### src/rtl/bitcell_array_ctrl.sv
// -----------------------------------------------------------------------------
// bitcell_array_ctrl
//
// Purpose:
//   Word-level request/response front end for a DEPTH x WIDTH array of
//   NAND-latch bitcells. It accepts one read or write at a time and walks the
//   asynchronous bitcell controls through SETUP -> STROBE -> HOLD (writes) or
//   SETUP -> STROBE -> RESP (reads). This keeps sel low whenever r_w or the
//   shared bit lines move. Read data is sampled from the shared tristate bus
//   and returned on a valid/ready response channel.
//
// Ports:
//   clk, rst                     clock (rising edge), synchronous active-high reset
//   req_valid/req_ready          request handshake
//   req_we/req_addr/req_wdata    request fields (1 = write)
//   rsp_valid/rsp_ready          read response handshake
//   rsp_rdata/rsp_err            read data, out-of-range address flag
//   cell_sel                     one-hot word select to the bitcell sel inputs
//   cell_r_w                     shared r_w to all bitcells (1 = write)
//   cell_in                      shared write bit lines
//   cell_out                     shared tristate read bus
// -----------------------------------------------------------------------------
module bitcell_array_ctrl #(
    parameter int WIDTH         = 8,
    parameter int DEPTH         = 4,
    parameter int ADDR_W        = 2,
    parameter int STROBE_CYCLES = 1
) (
    input  logic              clk,
    input  logic              rst,
    input  logic              req_valid,
    output logic              req_ready,
    input  logic              req_we,
    input  logic [ADDR_W-1:0] req_addr,
    input  logic [WIDTH-1:0]  req_wdata,
    output logic              rsp_valid,
    input  logic              rsp_ready,
    output logic [WIDTH-1:0]  rsp_rdata,
    output logic              rsp_err,
    output logic [DEPTH-1:0]  cell_sel,
    output logic              cell_r_w,
    output logic [WIDTH-1:0]  cell_in,
    input  logic [WIDTH-1:0]  cell_out
);

    typedef enum logic [2:0] {
        IDLE,
        SETUP,
        STROBE,
        HOLD,
        RESP
    } state_t;

    // Strobe counter value on the final sel-high cycle.
    localparam logic [3:0] LAST_CNT = 4'(STROBE_CYCLES - 1);

    state_t            state_q, state_d;
    logic [3:0]        cnt_q, cnt_d;
    logic              we_q, we_d;
    logic [ADDR_W-1:0] addr_q, addr_d;
    logic [DEPTH-1:0]  cell_sel_q, cell_sel_d;
    logic              cell_r_w_q, cell_r_w_d;
    logic [WIDTH-1:0]  cell_in_q, cell_in_d;
    logic              rsp_valid_q, rsp_valid_d;
    logic [WIDTH-1:0]  rsp_rdata_q, rsp_rdata_d;
    logic              rsp_err_q, rsp_err_d;

    logic              in_range;
    logic [DEPTH-1:0]  sel_onehot;

    assign req_ready = (state_q == IDLE) && !rst;

    // Address decode. An out-of-range address decodes to no select at all,
    // so the full sequence still runs but no cell is touched.
    always_comb begin
        in_range   = ({{(32-ADDR_W){1'b0}}, addr_q} < 32'(DEPTH));
        sel_onehot = '0;
        for (int i = 0; i < DEPTH; i++) begin
            sel_onehot[i] = (addr_q == ADDR_W'(i));
        end
    end

    // Next-state and registered-output logic. Each *_d value is what the
    // cell/response outputs must show during the state being entered, so
    // r_w and bit-line data always settle one cycle before sel rises and
    // stay put one cycle after it falls.
    always_comb begin
        state_d     = state_q;
        cnt_d       = cnt_q;
        we_d        = we_q;
        addr_d      = addr_q;
        cell_sel_d  = cell_sel_q;
        cell_r_w_d  = cell_r_w_q;
        cell_in_d   = cell_in_q;
        rsp_valid_d = rsp_valid_q;
        rsp_rdata_d = rsp_rdata_q;
        rsp_err_d   = rsp_err_q;

        case (state_q)
            IDLE: begin
                cell_sel_d = '0;
                cell_r_w_d = 1'b0;
                if (req_valid && req_ready) begin
                    we_d       = req_we;
                    addr_d     = req_addr;
                    cell_r_w_d = req_we;
                    if (req_we) begin
                        cell_in_d = req_wdata;
                    end
                    state_d = SETUP;
                end
            end
            SETUP: begin
                cnt_d      = '0;
                cell_sel_d = sel_onehot;
                state_d    = STROBE;
            end
            STROBE: begin
                if (cnt_q == LAST_CNT) begin
                    cell_sel_d = '0;
                    if (we_q) begin
                        state_d = HOLD;
                    end else begin
                        rsp_valid_d = 1'b1;
                        rsp_rdata_d = in_range ? cell_out : '0;
                        rsp_err_d   = !in_range;
                        state_d     = RESP;
                    end
                end else begin
                    cnt_d = cnt_q + 4'd1;
                end
            end
            HOLD: begin
                cell_r_w_d = 1'b0;
                state_d    = IDLE;
            end
            RESP: begin
                if (rsp_ready) begin
                    rsp_valid_d = 1'b0;
                    state_d     = IDLE;
                end
            end
            default: begin
                cell_sel_d  = '0;
                cell_r_w_d  = 1'b0;
                rsp_valid_d = 1'b0;
                state_d     = IDLE;
            end
        endcase
    end

    // State and output registers; reset wins over any pending operation.
    always_ff @(posedge clk) begin
        if (rst) begin
            state_q     <= IDLE;
            cnt_q       <= '0;
            we_q        <= 1'b0;
            addr_q      <= '0;
            cell_sel_q  <= '0;
            cell_r_w_q  <= 1'b0;
            cell_in_q   <= '0;
            rsp_valid_q <= 1'b0;
            rsp_rdata_q <= '0;
            rsp_err_q   <= 1'b0;
        end else begin
            state_q     <= state_d;
            cnt_q       <= cnt_d;
            we_q        <= we_d;
            addr_q      <= addr_d;
            cell_sel_q  <= cell_sel_d;
            cell_r_w_q  <= cell_r_w_d;
            cell_in_q   <= cell_in_d;
            rsp_valid_q <= rsp_valid_d;
            rsp_rdata_q <= rsp_rdata_d;
            rsp_err_q   <= rsp_err_d;
        end
    end

    assign cell_sel  = cell_sel_q;
    assign cell_r_w  = cell_r_w_q;
    assign cell_in   = cell_in_q;
    assign rsp_valid = rsp_valid_q;
    assign rsp_rdata = rsp_rdata_q;
    assign rsp_err   = rsp_err_q;

endmodule

### config.mk
export PLATFORM = ihp-sg13g2
export DESIGN_NAME = bitcell_array_ctrl
export DESIGN_NICKNAME = d
export VERILOG_FILES = /design/src/rtl/bitcell_array_ctrl.sv
export SDC_FILE = /design/constraint.sdc
export NUM_CORES = 1
export LEC_CHECK = 0
export ABC_AREA = 1
export BUFFER_PORTS_ARGS = -buffer_cell sg13g2_buf_2
export CAP_MARGIN = 15
export CORE_MARGIN = 20
export CORE_UTILIZATION = 56
export CTS_BUF_LIST = sg13g2_buf_16
export DETAILED_ROUTE_END_ITERATION = 10
export PLACE_DENSITY = 0.86
export SYNTH_ARGS = -nofsm -noshare
export SYNTH_HDL_FRONTEND = slang
export SYNTH_SLANG_ARGS = --single-unit
### constraint.sdc
create_clock -name clk -period 2.59 [get_ports clk]
set_input_delay 0.1295 -clock clk [delete_from_list [all_inputs] [get_ports clk]]
set_output_delay 0.1295 -clock clk [all_outputs]
set_load 0.005 [all_outputs]
## Word level (Yosys, flattened, before mapping)

Index checks and enable logic that the tools add are counted.
W data, S select, Z words.

- $add $sub $neg: 1
- Eq/ne operators: 12
- Mux-type cells: 15
- Bitwise operators: 3
- Reductions and logical operators: 17

Operators by type and width:

| kind | number |
|---|---|
| $mux W3 | 4 |
| $pmux W3 S4 | 1 |
| $pmux W4 S3 | 1 |
| $reduce_and A3 Y1 | 3 |
| $mux W4 | 2 |
| $ne A2 B2 Y1 const B | 4 |
| $pmux W4 S2 | 1 |
| $eq A3 B2 Y1 const B | 2 |
| $reduce_and A2 Y1 | 3 |
| $reduce_or A3 Y1 | 2 |
| $add A4 B1 Y4 const B | 1 |
| $eq A2 B2 Y1 const B | 2 |
| $logic_not A4 Y1 | 1 |
| $mux W1 | 4 |
| $reduce_and A4 Y1 | 1 |
| $eq A3 B1 Y1 const B | 1 |
| $eq A3 B3 Y1 const B | 1 |
| $logic_not A3 Y1 | 1 |
| $not A1 Y1 | 3 |
| $pmux W1 S3 | 1 |
| $eq A2 B1 Y1 const B | 1 |
| $logic_and A1 B1 Y1 | 2 |
| $logic_not A2 Y1 | 1 |
| $ne A2 B1 Y1 const B | 1 |
| other kinds (4) | 4 |

- Register bits after elaboration: 32
- Output and inout port bits: 24
- Logic and storage cells: 57

## Logic depth before layout (Yosys ltp)

Gate-level depths: netlist (run 1).

- Depth in word-level cells: 5
- Gate-level depth with buffers: 8
- Depth with buffers taken out: 8

## Least setup slack after synthesis (run 1)

Ideal clock, no wire load.

- Kind: register to register
- Start: register state_q[1]
- End: register cell_sel_q[0] (netlist: cell_sel[0])
- Library setup time: 0.125 ns
- Data arrival time: 0.760 ns
- Required time: 2.465 ns
- Setup slack: 1.704 ns
- Stages on the path, launching flop included: 7
- Path buffers: 0
- Clock period less this slack: 0.886 ns
- Cells stage by stage: dfrbpq_1 > inv_4 > nor3_2 > nand2_2 > nand3_1 > nand2_1 > a21oi_2

- Longest elaborated chain between the ends: 4

Ends and longest elaborated chain:

| element | RTL line | source |
|---|---|---|
| start, declared | 57 | `state_t state_q, state_d;` |
| start signal, assigned | 166 | `state_q <= state_d;` |
| parallel branches: the longest is 4 deep, another holds $pmux W4 S3 | - |  |
| end signal, assigned | 170 | `cell_sel_q <= cell_sel_d;` |
| end, declared | 61 | `logic [DEPTH-1:0] cell_sel_q, cell_sel_d;` |

Parallel ways; which one is timed is not known.
A chain may end at the register's enable or synchronous reset.

## Worst setup path after layout (run 1)

- Start: register state_q[1]
- End: register rsp_rdata_q[5] (netlist: rsp_rdata[5])

- Longest elaborated chain between the ends: 2

Ends and longest elaborated chain:

| element | RTL line | source |
|---|---|---|
| $eq A3 B2 Y1 | 99 | `case (state_q)` |
| $reduce_and A3 Y1 (no line) | - |  |
| end signal, assigned | 174 | `rsp_rdata_q <= rsp_rdata_d;` |
| end, declared | 65 | `logic [WIDTH-1:0] rsp_rdata_q, rsp_rdata_d;` |

No other way between the ends.

==> results.py, run 1 <==
metrics = {
    "run_status": {
        "outcome": "finished clean",
    },
    "min_path": {
        "timing.hold.worst.class": "primary input to register",
        "hold-path-endpoint": "cell_in[4]",
        "hold_path_startpoint": "req_wdata[4]",
        "min_path_cells": 3,
    },
    "cells_and_area": {
        "post-route-util_pct": 79.67,
        "layout.filler_cells": 212,
        "most_used_cells_in_the_layout_excluding_fill_and_tap_cells": "buf_2, nand2_1, dfrbpq_1, tiehi, a21oi_1",
        "ff_latch_area_um2": 1568,
        "layout.cells.most_common": "buf_2",
        "final_stage_net_count": 284,
        "multiInputGateArea_um2": 1090,
        "flow.area_growth_from_synthesis_pct": 36.09,
        "final_layout_size_suffix_gt1_share_pct": 25.48,
        "diode_insertion_count_for_antenna_repair": 0,
    },
    "timing": {
        "finalSetupViolCount": 0,
        "min_period_over_period_pct": 44.32,
        "max-slew-margin-rel_pct": 90.60,
        "slew_viol_final": 0,
        "tightest_slew_ps": 235.8,
        "rsz0062_at_grt": "no",
        "final_hold_vios": 0,
        "clock.fmax_mhz": 871.1,
        "timing.clock.skew_ps": 3.661,
        "final.setup.worst_slack_ps": 1442,
        "final.min_clock_period_ps": 1148,
        "setup_tns_ps": 0,
        "fanout_violations": 0,
    },
    "global_route": {
        "grt_max_degree": 9,
        "grt_overflow_total": 0,
        "grt_antenna_before_repair": 0,
        "first_pass_grt_wire_length_um": 8388,
        "grt_pass1_vias": 1367,
        "track_usage_pct": 6.281,
    },
    "critical_path": {
        "critical_path_required_ps": 2630,
        "setup.worst_path.class": "register to register",
        "worstReg2RegStart": "state_q[1]",
        "cp_data_arrival_time_ps": 1190,
        "reg2reg_setup_slack_ps": 1440,
        "worst_r2r_path_depth": 7,
        "sort_of_element_at_the_start_of_the_critical_path": "register",
        "setup.worst_path.end_class": "register",
        "critical_path.max_fanout": 8,
        "r2r-end": "rsp_rdata[5]",
    },
    "synth": {
        "synth_sequential_area_ratio_pct": 55.78,
        "synthCells": 175,
        "synth_largest_area_cell": "dfrbpq_1",
        "synth_area_per_cell_um2": 16.06,
        "synth_largest_type_area_fraction_pct": 55.78,
        "synth_area_um2": 2811,
        "yosysWarningCount": 1,
        "synth-seq-cells": 32,
        "ys_top_cells_by_area": "dfrbpq_1, nand2_1, a21oi_1",
        "synth_cell_types": 25,
    },
    "cts": {
        "ctsResizeCount": 0,
        "ctsHoldBuffers": 0,
        "cts_max_path_buffers": 2,
        "clk_pin_slew_worst_paths_ps": 20,
        "tritoncts_num_sinks": 32,
        "cts_setup_buffers": 0,
        "h-tree-depth": 3,
        "worst_skew_pair.late_latency_ps": 160,
        "cts_root_buffer": "buf_16",
        "cts_made_buffers": 9,
        "cts_tree": "done",
    },
    "die": {
        "initial_utilization_pct": 58.54,
        "area_of_the_placeable_core_um2": 4801,
        "floorplan.die.height_um": 110.8,
        "nWellTaps": 0,
        "top_level_ports": 47,
        "die_width_um": 110.8,
        "die_area_um2": 12290,
        "fp-row-count": 18,
    },
    "power": {
        "leakage_power_nw": 86.32,
        "power.share.sequential_pct": 46.6,
        "power-per-cell-area_nw_per_um2": 471.8,
        "combinationalPowerShare_pct": 16.3,
        "clockPowerShare_pct": 37.1,
        "power.share.switching_pct": 20.71,
        "max-vdd-ir-drop_v": 0.005951,
        "internal_power_mw": 1.431,
        "power_switching_mw": 0.3737,
        "power_mw": 1.805,
    },
    "drt": {
        "remaining_drc_errors": 0,
        "routedLengthmetal2_um": 3165,
        "drt-wirelength-per-cell_um": 20.14,
        "metal3_length_um": 1967,
        "detail_route.iter0.violations": 58,
        "dr_total_vias": 1301,
        "wl_um": 5215,
        "routed-wl-metal4_um": 83,
        "count_of_tritonroute_iterations_in_the_first_routing_pass": 4,
        "drt-vias-per-instance": 5.023,
        "remaining_number_of_nets_flagged_by_the_antenna_check_after_routing": 0,
    },
    "job": {
        "maxCapViolations": 0,
    },
    "place": {
        "placement.setup.worst_slack_ps": 1455,
        "hpwlAfterDp_um": 4059,
        "numPortBuffers": 45,
        "gp_congestion": 0.5298,
    },
}
-- layout make-up --
cell class	instances	area share (%)
clock buffer	9	10.67
inverter	10	1.565
timing repair buffer	52	12.00
sequential	32	40.99
multi-input combinational	123	28.51
tie	33	6.262
-- stage by stage --
stage / cells / instance area, um2 / hold WS [ps]
after floorplan: 206 / 3035 / 239.4
after global placement: 250 / 3417 / 282.5
after detailed placement: 250 / 3417 / 281.6
after CTS: 259 / 3825 / 140.8
after global routing: 259 / 3825 / 153.9
final: 259 / 3825 / 149.6
-- metal layers --
metal | part of all wire [%] | track usage [%]
Metal5 | 0 | 0
Metal3 | 38 | 8.534
Metal4 | 1.6 | 0.1976
Metal2 | 61 | 17.67
-- registers in the layout (all words and copies together), names as in the netlist --
signal / flops
rsp_rdata: 8
rsp_valid: 1
cell_sel: 4
cell_in: 8
cnt_q: 4
we_q: 1
addr_q: 2
cell_r_w: 1
state_q: 3
-- power groups by stage --
stage / Clock, mW / Sequential, mW / Combinational (mW)
after CTS: 0.675 / 0.841 / 0.297
after floorplan: 0 / 0.838 / 0.192
after detailed placement: 0 / 0.845 / 0.293
final: 0.670 / 0.840 / 0.294
after global placement: 0 / 0.843 / 0.287
after global routing: 0.694 / 0.848 / 0.337
-- synth_stat cells --
master and instances:
nand2_1 40, dfrbpq_1 32, a21oi_1 19, nor2_1 14, o21ai_1 13, nor2b_1 10
inv_1 9, nand3_1 8, a21oi_2 4, buf_1 3, buf_2 3, nand3b_1 3
nor3_2 3, buf_4 2, nand2_2 2, a22oi_1 1, inv_4 1, nand2b_1 1
nand4_1 1, nor2_2 1, nor2b_2 1, nor3_1 1, tiehi 1, tielo 1
xnor2_1 1
-- kinds of logic after synthesis --
group,count (synthesis),share of synthesized area (%)
AO/OA/AOI/OAI,37,12.78
XOR/XNOR,1,0.5165
buffers and inverters,18,4.906
flip-flops,32,55.78
other,2,0.5165
AND/OR/NAND/NOR,85,25.50
-- how the worst max path moves through the flow --
stage | startpoint | endpoint | slack, ps | depth (start not counted)
2_1_floorplan | state_q[1] | cell_sel[0] | 1700 | 6
3_3_place_gp | state_q[0] | cell_in[2] | 1480 | 5
3_5_place_dp | state_q[0] | cell_in[1] | 1450 | 5
4_1_cts | state_q[0] | cell_in[1] | 1440 | 5
5_1_grt | state_q[1] | rsp_rdata[0] | 1310 | 7
6_report | state_q[1] | rsp_rdata[5] | 1440 | 7
-- critical path, stage by stage, from the launching register on --
cell and delay (ps):
dfrbpq_1 240, inv_4 60, nor3_2 90, nand4_1 160, buf_1 170, buf_1 160
o21ai_1 110, nor2_1 50
Power figures use the tool's default switching activity.
==> run 2, diff against run 1 <==
--- a/config.mk
+++ b/config.mk
@@ -9,10 +9,10 @@
 export BUFFER_PORTS_ARGS = -buffer_cell sg13g2_buf_2
 export CAP_MARGIN = 15
 export CORE_MARGIN = 20
-export CORE_UTILIZATION = 56
+export CORE_UTILIZATION = 52
 export CTS_BUF_LIST = sg13g2_buf_16
 export DETAILED_ROUTE_END_ITERATION = 10
-export PLACE_DENSITY = 0.86
+export PLACE_DENSITY = 0.8
 export SYNTH_ARGS = -nofsm -noshare
 export SYNTH_HDL_FRONTEND = slang
 export SYNTH_SLANG_ARGS = --single-unit
==> constraint.sdc (replaced) <==
create_clock -name clk -period 1.1 [get_ports clk]
set_input_delay 0.055 -clock clk [delete_from_list [all_inputs] [get_ports clk]]
set_output_delay 0.055 -clock clk [all_outputs]
set_load 0.005 [all_outputs]
==> run 2 against run 1 <==
Utilization shrank 0.90 points. Sequential power grew 140%. Design area is 2.2% higher. Power rose by 140%. Maximum frequency is 12% higher. First-iteration DRC count grew 57%. Cell count up 3.5%. Via count rose by 2.8%. Clock skew decreased by 2.2 ps. Global-route usage about the same. Sequential share of layout area is 0.85 points lower. Critical path depth decreased by 1.
==> results.py, run 2 (same netlist as run 1, synthesis figures left out) <==
metrics = {
    "drt": {
        "remaining_drc_errors": 0,
        "count_of_tritonroute_iterations_in_the_first_routing_pass": 4,
        "detail_route.iter0.violations": 91,
        "drt-wirelength-per-cell_um": 20.32,
        "wl_um": 5445,
        "metal3_length_um": 2097,
        "remaining_number_of_nets_flagged_by_the_antenna_check_after_routing": 0,
        "drt-vias-per-instance": 4.989,
        "routed-wl-metal4_um": 97,
        "routedLengthmetal2_um": 3250,
        "dr_total_vias": 1337,
    },
    "critical_path": {
        "critical_path_required_ps": 1140,
        "setup.worst_path.end_class": "register",
        "setup.worst_path.class": "register to register",
        "sort_of_element_at_the_start_of_the_critical_path": "register",
        "cp_data_arrival_time_ps": 1060,
        "critical_path.max_fanout": 5,
    },
    "timing": {
        "fanout_violations": 0,
        "clock.fmax_mhz": 976.7,
        "final_hold_vios": 0,
        "setup_tns_ps": 0,
        "tightest_slew_ps": 209.9,
        "max-slew-margin-rel_pct": 91.63,
        "finalSetupViolCount": 0,
        "slew_viol_final": 0,
        "min_period_over_period_pct": 93.08,
        "final.min_clock_period_ps": 1024,
        "timing.clock.skew_ps": 1.431,
    },
    "die": {
        "die_area_um2": 12890,
        "die_width_um": 113.5,
        "nWellTaps": 0,
        "top_level_ports": 47,
        "floorplan.die.height_um": 113.5,
        "fp-row-count": 18,
        "initial_utilization_pct": 56.62,
        "area_of_the_placeable_core_um2": 4964,
    },
    "cts": {
        "clk_pin_slew_worst_paths_ps": 20,
        "h-tree-depth": 3,
        "cts_made_buffers": 9,
        "cts_root_buffer": "buf_16",
        "cts_tree": "done",
        "worst_skew_pair.late_latency_ps": 160,
        "tritoncts_num_sinks": 32,
        "cts_max_path_buffers": 2,
    },
    "cells_and_area": {
        "layout.cells.most_common": "buf_2",
        "most_used_cells_in_the_layout_excluding_fill_and_tap_cells": "buf_2, nand2_1, tiehi, dfrbpq_1, a21oi_1",
        "layout.filler_cells": 227,
        "final_layout_size_suffix_gt1_share_pct": 26.87,
        "final_stage_net_count": 293,
        "flow.area_growth_from_synthesis_pct": 39.12,
        "diode_insertion_count_for_antenna_repair": 0,
    },
    "job": {
        "maxCapViolations": 0,
    },
    "global_route": {
        "globalRoutemetal2Util_pct": 17.41,
        "grt_antenna_before_repair": 0,
        "first_pass_grt_wire_length_um": 8575,
        "gr-usage-metal3_pct": 8.808,
        "metal4_resource_use_gr_pct": 0,
        "grt_overflow_total": 0,
        "grt_busiest_layer": "Metal2",
        "track_usage_pct": 6.272,
        "grt_pass1_vias": 1383,
        "grt_max_degree": 9,
    },
    "place": {
        "numPortBuffers": 45,
        "hpwlAfterDp_um": 4205,
        "gp_congestion": 0.5324,
    },
    "power": {
        "power_mw": 4.313,
        "leakage_power_nw": 91.45,
        "power-per-cell-area_nw_per_um2": 1103,
        "max-vdd-ir-drop_v": 0.008466,
    },
    "run_status": {
        "outcome": "finished clean",
    },
    "min_path": {
        "timing.hold.worst.class": "primary input to register",
    },
}
==> run 2: cell type report <==
class / instances / area (um2) / area share [%]
sequential: 32 / 1569 / 40.14
multi-input combinational: 123 / 1098 / 28.07
timing repair buffer: 61 / 535.2 / 13.69
clock buffer: 9 / 408.2 / 10.44
tie: 33 / 239.5 / 6.125
inverter: 10 / 59.88 / 1.531
==> run 2: report_power, final <==
| part | internal (mW) | switching, mW | total, mW |
|---|---|---|---|
| Combinational | 0.341 | 0.414 | 0.755 |
| Clock | 1.18 | 0.396 | 1.58 |
| Sequential | 1.88 | 0.0992 | 1.98 |
==> run 2: repair_timing <==
item                       CTS  global route
hold buffers                 0             0
setup buffers                0             4
setup endpoints to repair    0            15
hold endpoints to repair     0             0
gates resized for setup      0             3
==> run 2: metrics by stage <==
stage	worst slack [ps]	std cells	util [%]	hold WS, ps	instance area, um2
6_report	76.10	268	78.76	74.77	3910
3_3_place_gp	102.3	255	69.77	231.1	3464
5_1_grt	-55.66	268	78.76	72.00	3910
3_5_place_dp	34.32	255	69.77	232.2	3464
4_1_cts	12.39	264	78.00	66.26	3872
2_1_floorplan	214.4	206	-	143.1	3035
==> run 2: per-layer routing <==
| layer | up-vias | share of wire (%) |
|---|---|---|
| Metal4 | 0 | 1.8 |
| Metal1 | 752 | - |
| Metal2 | 567 | 60 |
| Metal5 | - | 0 |
| Metal3 | 18 | 39 |
==> run 2: worst max-delay path, stage by stage (launching register included) <==
cell and delay [ps]:
dfrbpq_1 230, nor3_2 130, nand4_1 190, buf_1 130
buf_1 90, nor2b_1 80, nor2_1 50
==> run 2: final timing paths <==
| kind | end | start | slack [ps] | cells after the start |
|---|---|---|---|---|
| max | rsp_rdata[0] | state_q[0] | 80 | 6 |
| min | cell_in[1] | req_wdata[1] | 70 | 3 |
| max reg2reg | rsp_rdata[0] | state_q[0] | 80 | 6 |
| min reg2reg | rsp_valid | rsp_valid | 290 | 2 |
